## src/rtl/hzd_scoreboard.sv

```systemverilog
// hzd_scoreboard: shift-register scoreboard of in-flight register writers. It produces forwarding
// selects for ID, a load-use stall and a bubble count. Define HZD_R0_ZERO_EN to hardwire register 0 to zero.
module hzd_scoreboard #(
  parameter int STAGES      = 3,
  parameter int NREGS       = 16,
  parameter int LOAD_READY  = 3,
  parameter int FLUSH_DEPTH = 1
) (
  input  logic                        clk,
  input  logic                        rst,
  input  logic                        hold,
  input  logic                        flush,
  input  logic                        id_valid,
  input  logic [$clog2(NREGS)-1:0]    id_rd1,
  input  logic [$clog2(NREGS)-1:0]    id_rd2,
  input  logic                        id_rd1_en,
  input  logic                        id_rd2_en,
  input  logic [$clog2(NREGS)-1:0]    id_wr,
  input  logic                        id_wr_en,
  input  logic                        id_load,
  output logic [$clog2(STAGES+1)-1:0] fwd1,
  output logic [$clog2(STAGES+1)-1:0] fwd2,
  output logic                        stall,
  output logic [15:0]                 bubbles
);
  localparam int RW = $clog2(NREGS);
  localparam int SW = $clog2(STAGES+1);

  logic          v_reg     [1:STAGES];
  logic [RW-1:0] wr_reg    [1:STAGES];
  logic          wr_en_reg [1:STAGES];
  logic          load_reg  [1:STAGES];
  logic [15:0]   bubbles_reg;

  logic rd1_used;
  logic rd2_used;
  logic wr_keep;

`ifdef HZD_R0_ZERO_EN
  assign rd1_used = id_rd1_en & (id_rd1 != '0);
  assign rd2_used = id_rd2_en & (id_rd2 != '0);
  assign wr_keep  = (id_wr != '0);
`else
  assign rd1_used = id_rd1_en;
  assign rd2_used = id_rd2_en;
  assign wr_keep  = 1'b1;
`endif

  logic [STAGES:1] match1;
  logic [STAGES:1] match2;
  logic [STAGES:1] not_ready;
  logic [STAGES:1] kill;

  genvar gi;
  generate
    for (gi = 1; gi <= STAGES; gi++) begin : g_stage
      // A load's data cannot be forwarded until it has reached LOAD_READY.
      localparam bit EARLY = (gi < LOAD_READY);
      // A flush kills the work currently held in stages 1..FLUSH_DEPTH.
      localparam bit KILLABLE = (gi <= FLUSH_DEPTH);
      assign match1[gi]    = rd1_used & v_reg[gi] & wr_en_reg[gi] & (wr_reg[gi] == id_rd1);
      assign match2[gi]    = rd2_used & v_reg[gi] & wr_en_reg[gi] & (wr_reg[gi] == id_rd2);
      assign not_ready[gi] = load_reg[gi] & EARLY;
      assign kill[gi]      = flush & KILLABLE;
    end
  endgenerate

  logic [SW-1:0] sel1;
  logic [SW-1:0] sel2;
  logic          lu1;
  logic          lu2;

  // Scan oldest to youngest so the youngest producer overrides.
  always_comb begin
    sel1 = '0;
    sel2 = '0;
    lu1  = 1'b0;
    lu2  = 1'b0;
    for (int k = STAGES; k >= 1; k--) begin
      if (match1[k]) begin
        sel1 = SW'(k);
        lu1  = not_ready[k];
      end
      if (match2[k]) begin
        sel2 = SW'(k);
        lu2  = not_ready[k];
      end
    end
  end

  assign fwd1    = lu1 ? '0 : sel1;
  assign fwd2    = lu2 ? '0 : sel2;
  assign stall   = id_valid & (lu1 | lu2) & ~flush & ~hold;
  assign bubbles = bubbles_reg;

  always_ff @(posedge clk) begin
    if (rst) begin
      for (int k = 1; k <= STAGES; k++) begin
        v_reg[k] <= 1'b0;
      end
      bubbles_reg <= '0;
    end else if (!hold) begin
      v_reg[1]     <= id_valid & ~stall & ~flush;
      wr_reg[1]    <= id_wr;
      wr_en_reg[1] <= id_wr_en & wr_keep;
      load_reg[1]  <= id_load;
      for (int k = 2; k <= STAGES; k++) begin
        v_reg[k]     <= v_reg[k-1] & ~kill[k-1];
        wr_reg[k]    <= wr_reg[k-1];
        wr_en_reg[k] <= wr_en_reg[k-1];
        load_reg[k]  <= load_reg[k-1];
      end
      if (stall && bubbles_reg != 16'hFFFF) begin
        bubbles_reg <= bubbles_reg + 16'd1;
      end
    end
  end
endmodule

```

## config.mk

```make
export PLATFORM = asap7
export DESIGN_NAME = hzd_scoreboard
export DESIGN_NICKNAME = d
export VERILOG_FILES = /design/src/rtl/hzd_scoreboard.sv
export SDC_FILE = /design/constraint.sdc
export NUM_CORES = 1
export LEC_CHECK = 0
export BUFFER_PORTS_ARGS = -buffer_cell BUFx4_ASAP7_75t_R
export CORE_ASPECT_RATIO = 1.25
export CORE_MARGIN = 2
export CORE_UTILIZATION = 55
export CORNER = TC
export CTS_CLUSTER_SIZE = 12
export DETAILED_ROUTE_END_ITERATION = 6
export GPL_TIMING_DRIVEN = 0
export HOLD_SLACK_MARGIN = 5.0
export PLACE_DENSITY = 0.81
export RECOVER_POWER = 25
export SYNTH_ARGS = -nofsm -noshare
export SYNTH_HDL_FRONTEND = slang
export SYNTH_SLANG_ARGS = --single-unit
```

## constraint.sdc

```tcl
# times in ps, capacitances in fF
create_clock -name clk -period 400 [get_ports clk]
set_clock_uncertainty 10 [all_clocks]
set_input_delay 80 -clock clk [delete_from_list [all_inputs] [get_ports clk]]
set_output_delay 80 -clock clk [all_outputs]
set_load 3 [all_outputs]
```

## asap7_excerpts/config.mk

```make
# Excerpt of asap7/config.mk
# A value set with ?= is a default, which the design's own settings replace.
export DONT_USE_CELLS          = *x1p*_ASAP7* *xp*_ASAP7*
export DONT_USE_CELLS          += SDF* ICG*
export MIN_ROUTING_LAYER       ?= M2
export MIN_CLK_ROUTING_LAYER   ?= M4
export MAX_ROUTING_LAYER       ?= M7
```

## asap7_excerpts/tech.lef

```lef
# Excerpt of asap7/lef/asap7_tech_1x_201209.lef
LAYER M2
  TYPE ROUTING ;
  DIRECTION HORIZONTAL ;
  WIDTH 0.018 ;
  PITCH 0.045 0.036 ;
END M2
LAYER M3
  TYPE ROUTING ;
  DIRECTION VERTICAL ;
  PITCH 0.036 ;
  WIDTH 0.018 ;
END M3
LAYER M4
  TYPE ROUTING ;
  DIRECTION HORIZONTAL ;
  PITCH 0.048 ;
  WIDTH 0.024 ;
END M4
LAYER M5
  TYPE ROUTING ;
  DIRECTION VERTICAL ;
  PITCH 0.048 ;
  WIDTH 0.024 ;
END M5
LAYER M6
  TYPE ROUTING ;
  DIRECTION HORIZONTAL ;
  PITCH 0.064 ;
  WIDTH 0.032 ;
END M6
LAYER M7
  TYPE ROUTING ;
  DIRECTION VERTICAL ;
  PITCH 0.064 ;
  WIDTH 0.032 ;
  TYPE ROUTING ;
  DIRECTION VERTICAL ;
END M7
# Excerpt of asap7/lef/asap7sc7p5t_28_R_1x_220121a.lef
SITE asap7sc7p5t
  CLASS CORE ;
  SIZE 0.054 BY 0.270 ;
END asap7sc7p5t
```

## asap7_excerpts/setRC.tcl

```tcl
# Excerpt of asap7/setRC.tcl
# Resistance in kohm and capacitance in fF, per um of wire. Final timing uses extracted values instead.
set_layer_rc -layer M2 -resistance 4.62311E-02 -capacitance 1.84542E-01
set_layer_rc -layer M3 -resistance 3.63251E-02 -capacitance 1.53955E-01
set_layer_rc -layer M4 -resistance 2.03083E-02 -capacitance 1.89434E-01
set_layer_rc -layer M5 -resistance 1.93005E-02 -capacitance 1.71593E-01
set_layer_rc -layer M6 -resistance 1.18619E-02 -capacitance 1.76146E-01
set_layer_rc -layer M7 -resistance 1.25311E-02 -capacitance 1.47030E-01
set_wire_rc -signal -resistance 3.23151E-02 -capacitance 1.73323E-01
set_wire_rc -clock -resistance 5.13971E-02 -capacitance 1.44549E-01
```

## asap7_excerpts/cells.lib

```liberty
/* Excerpt of the cell library that the flow read, with its values unchanged. It holds, for a
   selection of cell families, the type with the most instances after synthesis of the first run.
   Some cells of the worst setup path after layout of the first run are included. Some of that
   path's arcs have their delay table, with only the index points near the path's slews and loads.
   Of an arc's conditions, only those that set its delay on the path are kept. Units and nominal
   conditions, the same in each file, are given once. Other cells, attributes and tables are
   omitted. */
/* asap7/lib/NLDM/asap7sc7p5t_AO_RVT_TT_nldm_211120.lib.gz */
library (asap7sc7p5t_AO_RVT_TT_nldm_211120) {
  delay_model : table_lookup;
  capacitive_load_unit (1,ff);
  leakage_power_unit : "1pW";
  time_unit : "1ps";
  voltage_unit : "1V";
  input_threshold_pct_fall : 50;
  input_threshold_pct_rise : 50;
  nom_temperature : 25;
  nom_voltage : 0.7;
  output_threshold_pct_fall : 50;
  output_threshold_pct_rise : 50;
  slew_lower_threshold_pct_fall : 10;
  slew_lower_threshold_pct_rise : 10;
  slew_upper_threshold_pct_fall : 90;
  slew_upper_threshold_pct_rise : 90;
  operating_conditions (PVT_0P7V_25C) {
    process : 1;
    temperature : 25;
    voltage : 0.7;
  }
  cell (AO21x1_ASAP7_75t_R) {
    area : 0.08748;
    leakage_power () {
      value : 121.333;
    }
    pin (Y) {
      direction : output;
      function : "(A1 * A2) + (B)";
    }
    pin (A1) {
      direction : input;
      capacitance : 0.556025;
      rise_capacitance : 0.556025;
      fall_capacitance : 0.547479;
    }
    pin (A2) {
      direction : input;
      capacitance : 0.57002;
      rise_capacitance : 0.57002;
      fall_capacitance : 0.56961;
    }
    pin (B) {
      direction : input;
      capacitance : 0.570737;
      rise_capacitance : 0.56451;
      fall_capacitance : 0.570737;
    }
  }
}
/* asap7/lib/NLDM/asap7sc7p5t_INVBUF_RVT_TT_nldm_220122.lib.gz */
library (asap7sc7p5t_INVBUF_RVT_TT_nldm_211120) {
  lu_table_template (delay_template_7x7_x1) {
    variable_1 : input_net_transition;
    variable_2 : total_output_net_capacitance;
  }
  cell (BUFx6f_ASAP7_75t_R) {
    area : 0.1458;
    pin (Y) {
      direction : output;
      function : "A";
      timing () {
        related_pin : "A";
        timing_sense : positive_unate;
        timing_type : combinational;
        cell_fall (delay_template_7x7_x1) {
          index_1 ("5, 10, 20");
          index_2 ("2.88, 5.76");
          values ( \
            "15.8558, 18.1043", \
            "17.6858, 19.9362", \
            "21.2604, 23.4789" \
          );
        }
      }
    }
    pin (A) {
      direction : input;
      capacitance : 1.20287;
      rise_capacitance : 1.20169;
      fall_capacitance : 1.20287;
    }
  }
  cell (INVx1_ASAP7_75t_R) {
    area : 0.04374;
    leakage_power () {
      value : 51.1588;
    }
    pin (Y) {
      direction : output;
      function : "!A";
    }
    pin (A) {
      direction : input;
      capacitance : 0.619928;
      rise_capacitance : 0.619928;
      fall_capacitance : 0.619647;
    }
  }
  cell (INVx2_ASAP7_75t_R) {
    area : 0.05832;
    pin (Y) {
      direction : output;
      function : "!A";
      timing () {
        related_pin : "A";
        timing_sense : negative_unate;
        timing_type : combinational;
        cell_fall (delay_template_7x7_x1) {
          index_1 ("5, 10, 20");
          index_2 ("1.44, 2.88, 5.76");
          values ( \
            "5.72438, 8.12161, 12.8499", \
            "7.30973, 9.83937, 14.5092", \
            "9.59509, 12.9774, 18.1067" \
          );
        }
      }
    }
    pin (A) {
      direction : input;
      capacitance : 1.19281;
      rise_capacitance : 1.19281;
      fall_capacitance : 1.19161;
    }
  }
}
/* asap7/lib/NLDM/asap7sc7p5t_SEQ_RVT_TT_nldm_220123.lib */
library (asap7sc7p5t_SEQ_RVT_TT_nldm_220123) {
  lu_table_template (delay_template_7x7) {
    variable_1 : input_net_transition;
    variable_2 : total_output_net_capacitance;
  }
  cell (DFFHQNx1_ASAP7_75t_R) {
    area : 0.2916;
    leakage_power () {
      value : 229.737;
    }
    pin (QN) {
      direction : output;
      function : "IQN";
      timing () {
        related_pin : "CLK";
        timing_sense : non_unate;
        timing_type : rising_edge;
        cell_fall (delay_template_7x7) {
          index_1 ("10, 20, 40");
          index_2 ("0.72, 1.44, 2.88");
          values ( \
            "47.1353, 52.3665, 60.6831", \
            "50.4067, 55.6394, 63.9543", \
            "56.0443, 61.2689, 69.5821" \
          );
        }
      }
    }
    pin (CLK) {
      direction : input;
      capacitance : 0.474736;
      rise_capacitance : 0.474467;
      fall_capacitance : 0.474736;
    }
    pin (D) {
      direction : input;
      capacitance : 0.558822;
      rise_capacitance : 0.558822;
      fall_capacitance : 0.555706;
    }
    ff (IQN,IQNN) {
      clocked_on : "CLK";
      next_state : "!D";
    }
  }
}
/* asap7/lib/NLDM/asap7sc7p5t_SIMPLE_RVT_TT_nldm_211120.lib.gz */
library (asap7sc7p5t_SIMPLE_RVT_TT_nldm_211120) {
  lu_table_template (delay_template_7x7_x1) {
    variable_1 : input_net_transition;
    variable_2 : total_output_net_capacitance;
  }
  cell (AND2x2_ASAP7_75t_R) {
    area : 0.08748;
    leakage_power () {
      value : 149.786;
    }
    pin (Y) {
      direction : output;
      function : "(A * B)";
    }
    pin (A) {
      direction : input;
      capacitance : 0.483326;
      rise_capacitance : 0.483326;
      fall_capacitance : 0.470103;
    }
    pin (B) {
      direction : input;
      capacitance : 0.526322;
      rise_capacitance : 0.526025;
      fall_capacitance : 0.526322;
    }
  }
  cell (AND4x1_ASAP7_75t_R) {
    area : 0.10206;
    pin (Y) {
      direction : output;
      function : "(A * B * C * D)";
      timing () {
        related_pin : "C";
        timing_sense : positive_unate;
        timing_type : combinational;
        cell_rise (delay_template_7x7_x1) {
          index_1 ("10, 20, 40");
          index_2 ("0.72, 1.44");
          values ( \
            "30.149, 34.2981", \
            "31.9729, 36.1195", \
            "35.315, 39.5005" \
          );
        }
      }
    }
    pin (A) {
      direction : input;
      capacitance : 0.59462;
      rise_capacitance : 0.593463;
      fall_capacitance : 0.59462;
    }
    pin (B) {
      direction : input;
      capacitance : 0.552521;
      rise_capacitance : 0.552521;
      fall_capacitance : 0.541169;
    }
    pin (C) {
      direction : input;
      capacitance : 0.549304;
      rise_capacitance : 0.549304;
      fall_capacitance : 0.53609;
    }
    pin (D) {
      direction : input;
      capacitance : 0.567779;
      rise_capacitance : 0.567779;
      fall_capacitance : 0.554802;
    }
  }
  cell (XOR2x2_ASAP7_75t_R) {
    area : 0.16038;
    leakage_power () {
      value : 239.295;
    }
    pin (Y) {
      direction : output;
      function : "(A * !B) + (!A * B)";
      timing () {
        related_pin : "A";
        timing_sense : negative_unate;
        timing_type : combinational;
        when : "B";
        cell_rise (delay_template_7x7_x1) {
          index_1 ("5, 10");
          index_2 ("1.44, 2.88");
          values ( \
            "32.1664, 35.9781", \
            "33.7981, 37.603" \
          );
        }
      }
    }
    pin (A) {
      direction : input;
      capacitance : 0.920837;
      rise_capacitance : 0.839147;
      fall_capacitance : 0.920837;
    }
    pin (B) {
      direction : input;
      capacitance : 0.972031;
      rise_capacitance : 0.972031;
      fall_capacitance : 0.964337;
    }
  }
}
```

Word level (Yosys, flattened, before mapping)
Memories as Yosys holds them, arrays and structs flattened.
Cells that the tools add are included.

storage, ports and cells
  bits in registers = 16
  RAM bits = 21
  memories kept = 4
  input port bits = 21
  output and inout port bits = 21

memories
  memory     words  bits a word  read ports  clocked after memory_dff  write ports  RTL line  RTL
  wr_reg     3      4            3           0                         3            30        logic [RW-1:0] wr_reg [1:STAGES];
  load_reg   3      1            2           0                         3            32        logic load_reg [1:STAGES];
  v_reg      3      1            3           0                         3            29        logic v_reg [1:STAGES];
  wr_en_reg  3      1            3           0                         3            31        logic wr_en_reg [1:STAGES];

operators by class
  reduce and logical (&&, ||, !) cells = 2
  bitwise operators = 31
  eq/ne operators = 7
  $add $sub $neg = 1
  multiplexer cells = 20

operator list
  cell                                                              count
  1-bit AND                                                         24
  4-bit equality test                                               6
  16-bit by 1-bit adder with 16-bit output (second input constant)  1
  2-bit 2-to-1 mux                                                  8
  16-bit != test (second input constant)                            1
  1-bit 2-to-1 mux                                                  12
  1-bit bitwise OR                                                  4
  1-bit NOT                                                         3
  2-bit AND reduction                                               1
  1-bit logical AND                                                 1

Logic depth before layout (Yosys ltp)
Gate-level depths: netlist of the first run.
An unclocked memory read counts as a cell.

  word-level depth = 14
  mapped depth = 8
  depth with buffers taken out = 7

Worst setup path before layout of the first run
OpenSTA, ideal clock, no wires.

  path type = in2out
  start = input id_rd1[1]
  end = output stall
  data required time = 310.0 ps
  path buffers = 0
  cell stages on the path = 6
  path slack = 48.8 ps
  arrival time = 261.2 ps
  path through = XOR2x2 -> AND3x1 -> AND3x1 -> AOI211x1 -> NAND2x1 -> AND2x2

on the way
  cells in the longest elaborated chain, start to end = 8
  elaborated cells on any way between the ends = 10
  classes of those cells = eq/ne (2); mux (2); bitwise (6)

ends and longest elaborated chain
  item                      RTL line  RTL
  from (decl)               14        input logic [$clog2(NREGS)-1:0] id_rd1,
  4-bit equality test       61        assign match1[gi] = rd1_used & v_reg[gi] & wr_en_reg[gi] & (wr_reg[gi] == id_rd1);
  1-bit AND                 61
  1-bit 2-to-1 mux          80        if (match1[k]) begin
  1-bit 2-to-1 mux *        80
  1-bit bitwise OR *        93        assign stall = id_valid & (lu1 | lu2) & ~flush & ~hold;
  1-bit AND * (3 in a row)  93
  to (decl)                 23        output logic stall,

Mark *: on every way between the ends. The rest lies on a longest branch, timed or not.

Cells and area after synthesis of the first run, for the excerpt's cell types
instances and area
  library cell                   count  total area (µm²)
  DFFHQNx1                       36     10.498
  INVx1                          28     1.225
  XOR2x2                         24     3.849
  AND2x2                         18     1.575
  AO21x1                         14     1.225
  AND4x1                         7      0.714
  BUFx6f                         2      0.292
  types not in the excerpt (21)  102    10.745
  all cells                      231    30.122

Slew, load and delay along the final worst setup path of the first run
Loads are pin plus wire capacitance. Wire resistance can move a delay away from a plain table lookup.

launch
  path type = reg2out
  clock arrival at the launching flip-flop = 53.1 ps

arc by arc
  library cell  arc        edge in and out  wire delay to the input (ps)  slew at the input (ps)  load (fF)  arc delay (ps)  output arrival (ps)
  DFFHQNx1      CLK to QN  rise to fall     0.0                           37.0                    1.90       63.0            116.0
  BUFx3         A to Y     fall to fall     0.1                           28.8                    1.66       25.1            141.2
  XOR2x2        A to Y     fall to rise     0.2                           9.1                     0.87       32.0            173.3
  AND4x1        C to Y     rise to rise     0.1                           10.1                    1.29       33.4            206.8
  AND3x4        A to Y     rise to rise     0.2                           19.6                    4.56       31.8            238.8
  INVx2         A to Y     rise to fall     0.2                           18.8                    0.62       7.5             246.5
  AND4x1        A to Y     fall to fall     0.0                           7.0                     1.70       18.2            264.7
  AO21x1        B to Y     fall to fall     0.1                           15.3                    0.55       22.7            287.6
  AND2x2        B to Y     fall to fall     0.0                           9.0                     1.25       19.9            307.5
  BUFx6f        A to Y     fall to fall     0.1                           9.8                     3.24       17.8            325.3

end of the path
  arrival time = 325.7 ps
  data required time = 310.0 ps
  path slack = -15.7 ps

==> results of run 1 <==
## worst max-delay path: stages (launching register included)
cell,delay (ps)
DFFHQNx1,63
BUFx3,25
XOR2x2,32
AND4x1,33
AND3x4,32
INVx2,7
AND4x1,18
AO21x1,23
AND2x2,20
BUFx6f,18
## final timing paths
kind | to | slack [ps] | cells after the start
worst max-delay path | fwd2[1] | -16 | 9
worst min-delay path | bubbles[15] | 35 | 2
worst max register to register | bubbles[13] | 24 | 9
worst min register to register | wr_en_reg[0][3] | 43 | 1
## cell type report
cell class / count / area share, %
tap: 60 / 4.549
timing repair buffer: 55 / 14.37
sequential: 36 / 27.29
clock inverter: 1 / 0.2654
inverter: 28 / 3.222
clock buffer: 7 / 2.009
multi-input combinational: 161 / 46.97
buffer: 6 / 1.327
## synthesized netlist by cell type, drive strengths merged
cell type | number | share of area (%)
DFFHQN | 36 | 35
INV | 28 | 4.1
XOR2 | 24 | 13
AND2 | 18 | 5.2
AND3 | 16 | 4.6
AO21 | 15 | 4.4
NOR2 | 14 | 4.1
AOI21 | 12 | 4.6
OR3 | 12 | 3.5
AND4 | 7 | 2.4
BUF | 6 | 1.9
NAND2 | 6 | 1.7
OA211 | 6 | 2.3
OAI21 | 6 | 2.3
OR2 | 6 | 1.9
OR4 | 6 | 2.3
AO31 | 3 | 2.3
OA21 | 3 | 1.0
AND5 | 2 | 0.77
AOI211 | 1 | 0.58
AOI221 | 1 | 0.68
NAND3 | 1 | 0.53
OAI22 | 1 | 0.48
XNOR2 | 1 | 0.53
## repair_timing
| item | CTS | global route |
|---|---|---|
| pin swaps | 5 | 6 |
| resized for setup | 7 | 3 |
| setup buffers | 12 | 3 |
| endpoints found under the setup margin | 3 | 3 |
## through the flow
step | cell area, um^2 | TNS [ps] | util, %
after detailed placement | 35.95 | -15.38 | 67.93
after CTS | 38.20 | -28.79 | 72.18
after global placement | 35.95 | -17.94 | 67.93
after floorplan | 30.12 | 0 | -
after global routing | 38.46 | -57.83 | 72.67
final | 38.46 | -24.42 | 72.67
## cells by family after synthesis
kind of cell	share of synthesized area, %
and+or+nand+nor	27.06
AOI/OAI and AO/OA	18.78
DFF	34.85
buffers and inverters	6.002
xor gates and xnor gates	13.31
## metal layers
layer,vias up,GRT usage [%],part of all wire [%]
M3,91,11.90,50
M7,-,0,0
M4,25,2.431,8.0
M1,903,-,-
M2,1178,11.11,37
M6,0,0,0
M5,0,2.114,4.9
## power breakdown
part	leakage, uW	internal, uW	switching (uW)
combinational	0.0286	38.6	21.9
sequential	0.00804	118	9.36
clock	0.00108	35.2	38.0
total	0.0377	192	69.3
==> results by group, run 1 <==
Status
  – Status: finished with violations
  – Failing checks: negative setup slack

GRT
  – Total track usage: 5.680%
  – Total gr overflow: 0
  – Number of global-route vias before repair: 2127
  – First-pass GRT wire length: around 980 um
  – Pin count of the biggest net entering global routing: 13

Routing
  – WL final: around 590 um
  – DR WL M4: roughly 47 um
  – Post-route ant nets: 0
  – Wire length on M3: 295 um
  – Drt drc: 0
  – WL/cell: about 1.7 um
  – Iter 0 DRT Violations: 33
  – Detailed-routing wirelength on M2: approximately 220 um
  – Vias: around 2200
  – Vias per inst: about 6.2
  – Pre-antenna DRT Iters: 3

Power
  – Worst IR drop on VDD: roughly 2.2 mV
  – Leakage power: around 0.038 uW
  – Total power: about 260 uW
  – PwrDens: 6790 mW/mm^2

Setup path
  – CP Launch Type: flip-flop
  – Launch point of the critical path: wr_reg[0][11]
  – Critical Path AT: between 300 and 400 ps
  – Worst Path Required: a little over 300 ps
  – Critical path class: flip-flop to primary output
  – Crit. End Element: primary output
  – Worst reg2reg startpoint: wr_reg[0][5]
  – Max FO, Critical Path: 3

Placed design
  – Pre-CTS setup slack: -15.38 ps
  – Inst Count DP: between 300 and 400
  – IO buf count: 40
  – HPWL Detailed: ~460 um
  – RD Place Congestion: around 0.56

Clock network
  – Num CTS Buffers: 5
  – Htree depth: 2
  – CTS Buffer Depth: 2
  – CTS root buf: BUFx2
  – Clk sinks: 36
  – Post-CTS Hold Buffers: 0
  – Clk Latency, worst-skew pair: between 50 and 60 ps
  – TritonCTS clock tree: built
  – Reg clk slew, reported paths: about 37 ps

Logic synthesis
  – Unique masters post-synth: 28
  – Seq cells post-synth: 36
  – Ys Warns: 4
  – Syn Std Cell Area: 30.12 um^2
  – Syn nets: ~250
  – Avg Cell Area, Syn: 0.1304 um^2
  – Seq/Total Area, Yosys: a little over a third
  – Syn Inst Count: around 230

Cells and area
  – FF/Latch Area: 10.50 um^2
  – # diodes: 0
  – Area Overhead vs Synth: 27.69%
  – Final layout net count: between 300 and 400
  – Fillers: approximately 270
  – Most frequent cells in the layout: BUFx4 (37), DFFHQNx1 (36), INVx1 (27)
  – Area of the multi-input gates: about 18 um^2
  – Most common cell after layout, fill and taps aside: BUFx4
  – Share of layout cells above drive strength 1: between 40% and 50%
  – Cell Count, Final, Fillers Out: approximately 350
  – Number of flip-flops in the largest register: 16

STA
  – Fin crit share: 103.9%
  – Worst Tran Pin Value: approximately 83 ps
  – Final setup fails: 2
  – Final Hold Fails: 0
  – PnR worst setup slack: -15.72 ps
  – RSZ-0062 raised after global routing: yes
  – Max Freq: 2405 MHz
  – Final Critical Period: approximately 420 ps
  – Slew HR: ~74%
  – WHS: ~35 ps
  – Final Max Slew Viols: 0

Min path
  – Hold WC Path Type: input port to flip-flop
  – Hold Startpoint: rst

Floorplanning
  – Die Wd: around 11 um
  – Core ar.: about 53 um^2
  – Row cnt: 30
  – Height of the die: between 10 and 15 um
  – DIE AREA: between 100 and 150 um^2
  – Initial core utilization: between 50% and 60%
  – # IOs: 42

Run
  – MaxCap Viol Count: 0
(Power assumes the default switching activity.)
==> run 2, diff against run 1 <==
Settings changed: CTS_BUF_LIST from default to BUFx8_ASAP7_75t_R.
==> run 2 against run 1 <==
Compared with the run above:
- the flow now finishes without violations
- core utilization grew 0.69 points
- final cell count grew 0.56%
- power grew 5.3%
- largest cell class unchanged
- critical path depth shrank 1
- global-route usage shrank 0.097 points
- hold slack gained 10 ps
- count of clock-buffer cells in the layout shrank 2
==> results by group, run 2 (synthesized netlist as in run 1, its figures left out) <==
Status
  – Status: finished clean

Min path
  – Hold path cells: 1 (-1)
  – Hold WC Path Type: flip-flop to flip-flop
  – Hold Startpoint: wr_en_reg[0][3]

STA
  – Post-route setup TNS: 0 ps (+24.42 ps)
  – Max Freq: 2543 MHz (+5.7%)
  – Final Hold Fails: 0 (unchanged)
  – Final Max Slew Viols: 0 (unchanged)
  – Final Critical Period: 393.3 ps (-22.42 ps)
  – PnR worst setup slack: 6.701 ps (+22.42 ps)
  – WHS: 44.92 ps (+10.20 ps)
  – RSZ-0062 raised after global routing: yes
  – Worst Tran Pin Value: 82.12 ps (-0.5974 ps)
  – Slew HR: 74.34% (+0.19 points)
  – Final setup fails: 0 (-2)
  – Fin crit share: 98.32% (-5.6 points)

Clock network
  – Reg clk slew, reported paths: 16 ps (-21 ps)
  – Htree depth: 2 (unchanged)
  – Num CTS Buffers: 5 (unchanged)
  – TritonCTS clock tree: built
  – CTS Buffer Depth: 2 (unchanged)
  – Clk sinks: 36 (unchanged)
  – CTS root buf: BUFx8
  – Clk Latency, worst-skew pair: 47 ps (-6 ps)

Routing
  – WL/cell: 1.666 um (+0.28%)
  – Iter 0 DRT Violations: 41 (+24%)
  – Vias per inst: 6.183 (-0.38%)
  – WL final: 593 um (+0.85%)
  – Post-route ant nets: 0 (unchanged)
  – Drt drc: 0 (unchanged)
  – Vias: 2201 (+0.18%)
  – Pre-antenna DRT Iters: 4 (+1)

Setup path
  – Crit. End Element: primary output
  – Worst reg2reg startpoint: wr_reg[0][8]
  – CP max stage delay: 63 ps (about the same)
  – CP Launch Type: flip-flop
  – R2R depth: 9 (unchanged)
  – Worst Path Required: 310 ps (about the same)
  – Max FO, Critical Path: 3 (unchanged)
  – Launch point of the critical path: wr_reg[0][10]
  – Critical Path AT: 303 ps (-22 ps)
  – Crit-path cells: XOR2x2, AND4x1, AND3x4, BUFx3, NAND3x1, NAND2x1, AND2x2, BUFx6f
  – Slowest CP cell: DFFHQNx1
  – Critical path class: flip-flop to primary output

Cells and area
  – Area Overhead vs Synth: 28.90%
  – Most common cell after layout, fill and taps aside: BUFx4
  – Final layout net count: 316 (+0.64%)
  – Final core utilization: 73.36% (+0.69 points)
  – Fillers: 275 (+1.1%)
  – Share of layout cells above drive strength 1: 47.64% (+0.36 points)
  – Number of flip-flops in the largest register: 16 (unchanged)
  – Most frequent cells in the layout: BUFx4 (38), DFFHQNx1 (36), INVx1 (28)
  – # diodes: 0 (unchanged)

Power
  – PwrDens: 7084 mW/mm^2 (+4.3%)
  – Clock network power share: 30.8% (+2.8 points)
  – Total power: 275.0 uW (+5.3%)
  – Part of the power in registers: 47.0% (-1.8 points)
  – Worst IR drop on VDD: 2.047 mV (-7.8%)
  – Gate power share: 22.3% (-0.9 points)
  – Sw power: 71.00 uW (+2.5%)
  – Leakage power: 0.03830 uW (+1.5%)
  – Int Pwr: 204.0 uW (+6.3%)
  – Sw Share: 25.81% (-0.71 points)

Placed design
  – IO buf count: 40 (unchanged)
  – Pre-CTS setup slack: -15.38 ps (unchanged)
  – RD Place Congestion: 0.5643 (unchanged)
  – HPWL Detailed: 461.5 um (unchanged)

Floorplanning
  – Initial core utilization: 56.91% (unchanged)
  – Row cnt: 30 (unchanged)
  – Core ar.: 52.93 um^2 (unchanged)
  – Die Wd: 10.62 um (unchanged)
  – DIE AREA: 130.3 um^2 (unchanged)
  – # IOs: 42 (unchanged)
  – Height of the die: 12.27 um (unchanged)

GRT
  – Total track usage: 5.583% (-0.097 points)
  – Number of global-route vias before repair: 2118 (-0.42%)
  – Pin count of the biggest net entering global routing: 13 (unchanged)
  – First-pass GRT wire length: 968 um (-1.4%)
  – Total gr overflow: 0 (unchanged)

Run
  – MaxCap Viol Count: 0 (unchanged)
[run 2: cell count changes in the layout (fill, tap and decap cells not counted), moves of 2 or more]
cell	change
BUFx2	-5
BUFx8	+5
AND3x1	-2
BUFx10	-2
BUFx3	+2
BUFx6f	-2
[run 2: metal layers]
metal / vias up / global-route usage, % / routed length (um)
M3: 79 / 11.76 / 295
M1: 908 / - / -
M7: - / 0 / 0
M2: 1190 / 10.84 / 223
M4: 24 / 2.368 / 46
M5: 0 / 2.114 / 28
M6: 0 / 0 / 0
[run 2: critical path, delay by kind of cell (launching register included)]
kind / cells / cell delay (ps)
flops: 1 / 63
simple gates: 5 / 116
xor+xnor: 1 / 39
buf+inv: 2 / 36
[run 2: worst paths after layout]
kind	end	slack, ps
hold reg to reg	wr_en_reg[0][3]	45
setup / recovery	stall	7
setup reg to reg	bubbles[13]	35
hold / removal	wr_en_reg[0][3]	45
[run 2: timing repair]
action | in CTS | in global routing
setup buffers | 10 | 7
setup endpoints to repair | 2 | 2
resized for setup | 2 | 7
hold buffers | 0 | 0
pin swaps | 3 | 13
gates cloned | 0 | 0
hold endpoints to repair | 0 | 0
[run 2: power groups by stage]
stage	logic, uW	registers [uW]	clock network [uW]
after floorplan	40.8	133	0
after global placement	50.5	134	0
after detailed placement	51.1	134	0
after CTS	57.8	129	84.8
after global routing	63.7	130	88.2
final	61.2	129	84.6
[run 2: final cells by class]
class                           count  area [um^2]  area share (%)
Inverter                           28        1.225           3.154
Clock buffer                        5       0.8748           2.253
Tap cell                           60        1.750           4.506
Buffer                              6       0.5103           1.314
Multi-Input combinational cell    161        18.12           46.68
Sequential cell                    36        10.50           27.04
Clock inverter                      3       0.2187          0.5633
Timing Repair Buffer               57        5.628           14.49
[run 2: per-stage QoR]
stage,instances,area (um^2)
global placement,331,35.95
detailed placement,331,35.95
CTS,349,38.04
finish,356,38.83
global route,356,38.83
floorplan,231,30.12
==> run 3, diff against run 2 <==
Settings changed: CORE_ASPECT_RATIO 1.25 to default.
==> run 3 against run 2 <==
Compared with the run above:
- via count is 1.4% lower
- combinational power decreased by 3%
- critical path depth decreased by 1
- routed wire length fell by 2.2%
- critical path type unchanged
- critical endpoint unchanged
- highest routed layer unchanged
==> results by group, run 3 (synthesized netlist as in run 1, its figures left out) <==
Routing
  – Post-route ant nets: 0 (unchanged)
  – Iter 0 DRT Violations: 69 (+68%)
  – Vias per inst: 6.311 (+2.1%)
  – Pre-antenna DRT Iters: 2 (-2)
  – WL final: 580 um (-2.2%)
  – WL/cell: 1.686 um (+1.2%)
  – Drt drc: 0 (unchanged)
  – Vias: 2171 (-1.4%)

Floorplanning
  – Core ar.: 51.55 um^2 (-2.6%)
  – Height of the die: 11.40 um (-7.1%)
  – Die Wd: 11.40 um (+7.4%)
  – DIE AREA: 130.0 um^2 (-0.29%)
  – Row cnt: 26 (-13%)
  – # IOs: 42 (unchanged)
  – Initial core utilization: 58.43% (+1.5 points)

Cells and area
  – Area Overhead vs Synth: 26.86%
  – Share of layout cells above drive strength 1: 46.92% (-0.72 points)
  – Cell Count, Final, Fillers Out: 344 (-3.4%)
  – Final layout net count: 312 (-1.3%)
  – # diodes: 0 (unchanged)
  – Final Cell Area: 38.21 um^2 (-1.6%)
  – Most common cell after layout, fill and taps aside: BUFx4
  – Most frequent cells in the layout: BUFx4 (38), DFFHQNx1 (36), INVx1 (28)
  – Number of flip-flops in the largest register: 16 (unchanged)

Placed design
  – Inst Count DP: 323 (-2.4%)
  – IO buf count: 40 (unchanged)
  – Pre-CTS setup slack: -13.40 ps (+1.983 ps)
  – HPWL Detailed: 441.7 um (-4.3%)
  – Placed instance area: 35.72 um^2 (-0.65%)
  – RD Place Congestion: 0.5685 (+0.74%)

Power
  – PwrDens: 7157 mW/mm^2 (+1.0%)
  – Sw Share: 25.90% (+0.091 points)
  – Part of the power in registers: 47.4% (+0.4 points)
  – Sw power: 70.85 uW (-0.21%)
  – Gate power share: 21.6% (-0.7 points)
  – Worst IR drop on VDD: 2.456 mV (+20%)
  – Leakage power: 0.03764 uW (-1.7%)
  – Clock network power share: 31.0% (+0.2 points)
  – Int Pwr: 202.6 uW (-0.68%)

GRT
  – Total gr overflow: 0 (unchanged)
  – First-pass GRT wire length: 903 um (-6.7%)
  – Pin count of the biggest net entering global routing: 13 (unchanged)
  – Total track usage: 5.164% (-0.42 points)
  – Number of global-route vias before repair: 1951 (-7.9%)

Clock network
  – Htree depth: 2 (unchanged)
  – TritonCTS clock tree: built
  – CTS Buffer Depth: 2 (unchanged)
  – CTS root buf: BUFx8
  – Clk sinks: 36 (unchanged)
  – Num CTS Buffers: 5 (unchanged)
  – Clk Latency, worst-skew pair: 48 ps (about the same)
  – Reg clk slew, reported paths: 16 ps (about the same)

Setup path
  – Crit. End Element: primary output
  – Critical path class: flip-flop to primary output
  – Critical Path AT: 303 ps (about the same)
  – Max FO, Critical Path: 3 (unchanged)
  – Worst Path Required: 310 ps (about the same)
  – CP Launch Type: flip-flop

STA
  – Final Critical Period: 393.4 ps (+0.1265 ps)
  – PnR worst setup slack: 6.574 ps (-0.1265 ps)
  – Max Freq: 2542 MHz (about the same)
  – Final Max Slew Viols: 0 (unchanged)
  – Slew HR: 72.87% (-1.5 points)
  – Final setup fails: 0 (unchanged)
  – Final Hold Fails: 0 (unchanged)
  – Worst Tran Pin Value: 86.80 ps (+4.683 ps)
  – Fin crit share: 98.36% (about the same)
  – Post-route setup TNS: 0 ps (unchanged)

Status
  – Status: finished clean

Run
  – MaxCap Viol Count: 0 (unchanged)

Min path
  – Hold WC Path Type: flip-flop to flip-flop
## run 3: routing by layer
layer  global-route usage (%)  up-vias  routed length [um]
M7                          0        -                   0
M2                      12.00     1125                 239
M4                      2.119       31                  46
M5                      2.237        0                  31
M1                          -      900                   -
M3                      8.962      115                 262
M6                          0        0                   0
## run 3: path summary, 6_finish.rpt
kind                                 startpoint              end  slack, ps  depth (start not counted)
worst max-delay path               wr_reg[0][4]            stall          7                          7
worst min-delay path            wr_en_reg[0][3]  wr_en_reg[0][3]         45                          1
worst max register to register     wr_reg[0][4]      bubbles[11]         33                          9
worst min register to register  wr_en_reg[0][3]  wr_en_reg[0][3]         45                          1
## run 3: what timing repair did
action                     4_1_cts  5_1_grt
hold buffers                     0        0
gates cloned                     0        0
resized for setup                2        6
hold endpoints to repair         0        0
setup buffers                    7        6
setup endpoints to repair        2        2
pin swaps                        6        9
## run 3: power by group through the flow
stage / logic, uW / registers, uW / clock network, uW
3_5_place_dp: 50.5 / 134 / 0
3_3_place_gp: 50.1 / 134 / 0
4_1_cts: 55.1 / 130 / 85.3
6_report: 59.2 / 130 / 84.8
2_1_floorplan: 40.8 / 133 / 0
5_1_grt: 61.4 / 130 / 89.1
## run 3: critical path, cell delays in order, from the launching register on
cell and delay [ps]:
DFFHQNx1 64, XOR2x2 41, AND4x1 40, AND3x1 30
AOI211x1 16, NAND2x1 23, AND2x2 24, BUFx4f 19
## run 3: cell type report
type	count	area, um^2
sequential	36	10.50
multi-input combinational	161	18.12
tap	52	1.516
timing repair buffer	53	5.249
clock inverter	3	0.2187
fill	277	13.34
buffer	6	0.5103
inverter	28	1.225
clock buffer	5	0.8748
## run 3: through the flow
step	power [uW]	util, %	hold WS (ps)
floorplan	173.3	-	43.39
global placement	184.1	69.29	44.51
detailed placement	184.5	69.29	45.03
CTS	270.2	72.65	32.98
global route	280.5	74.12	45.90
finish	273.5	74.12	45.12
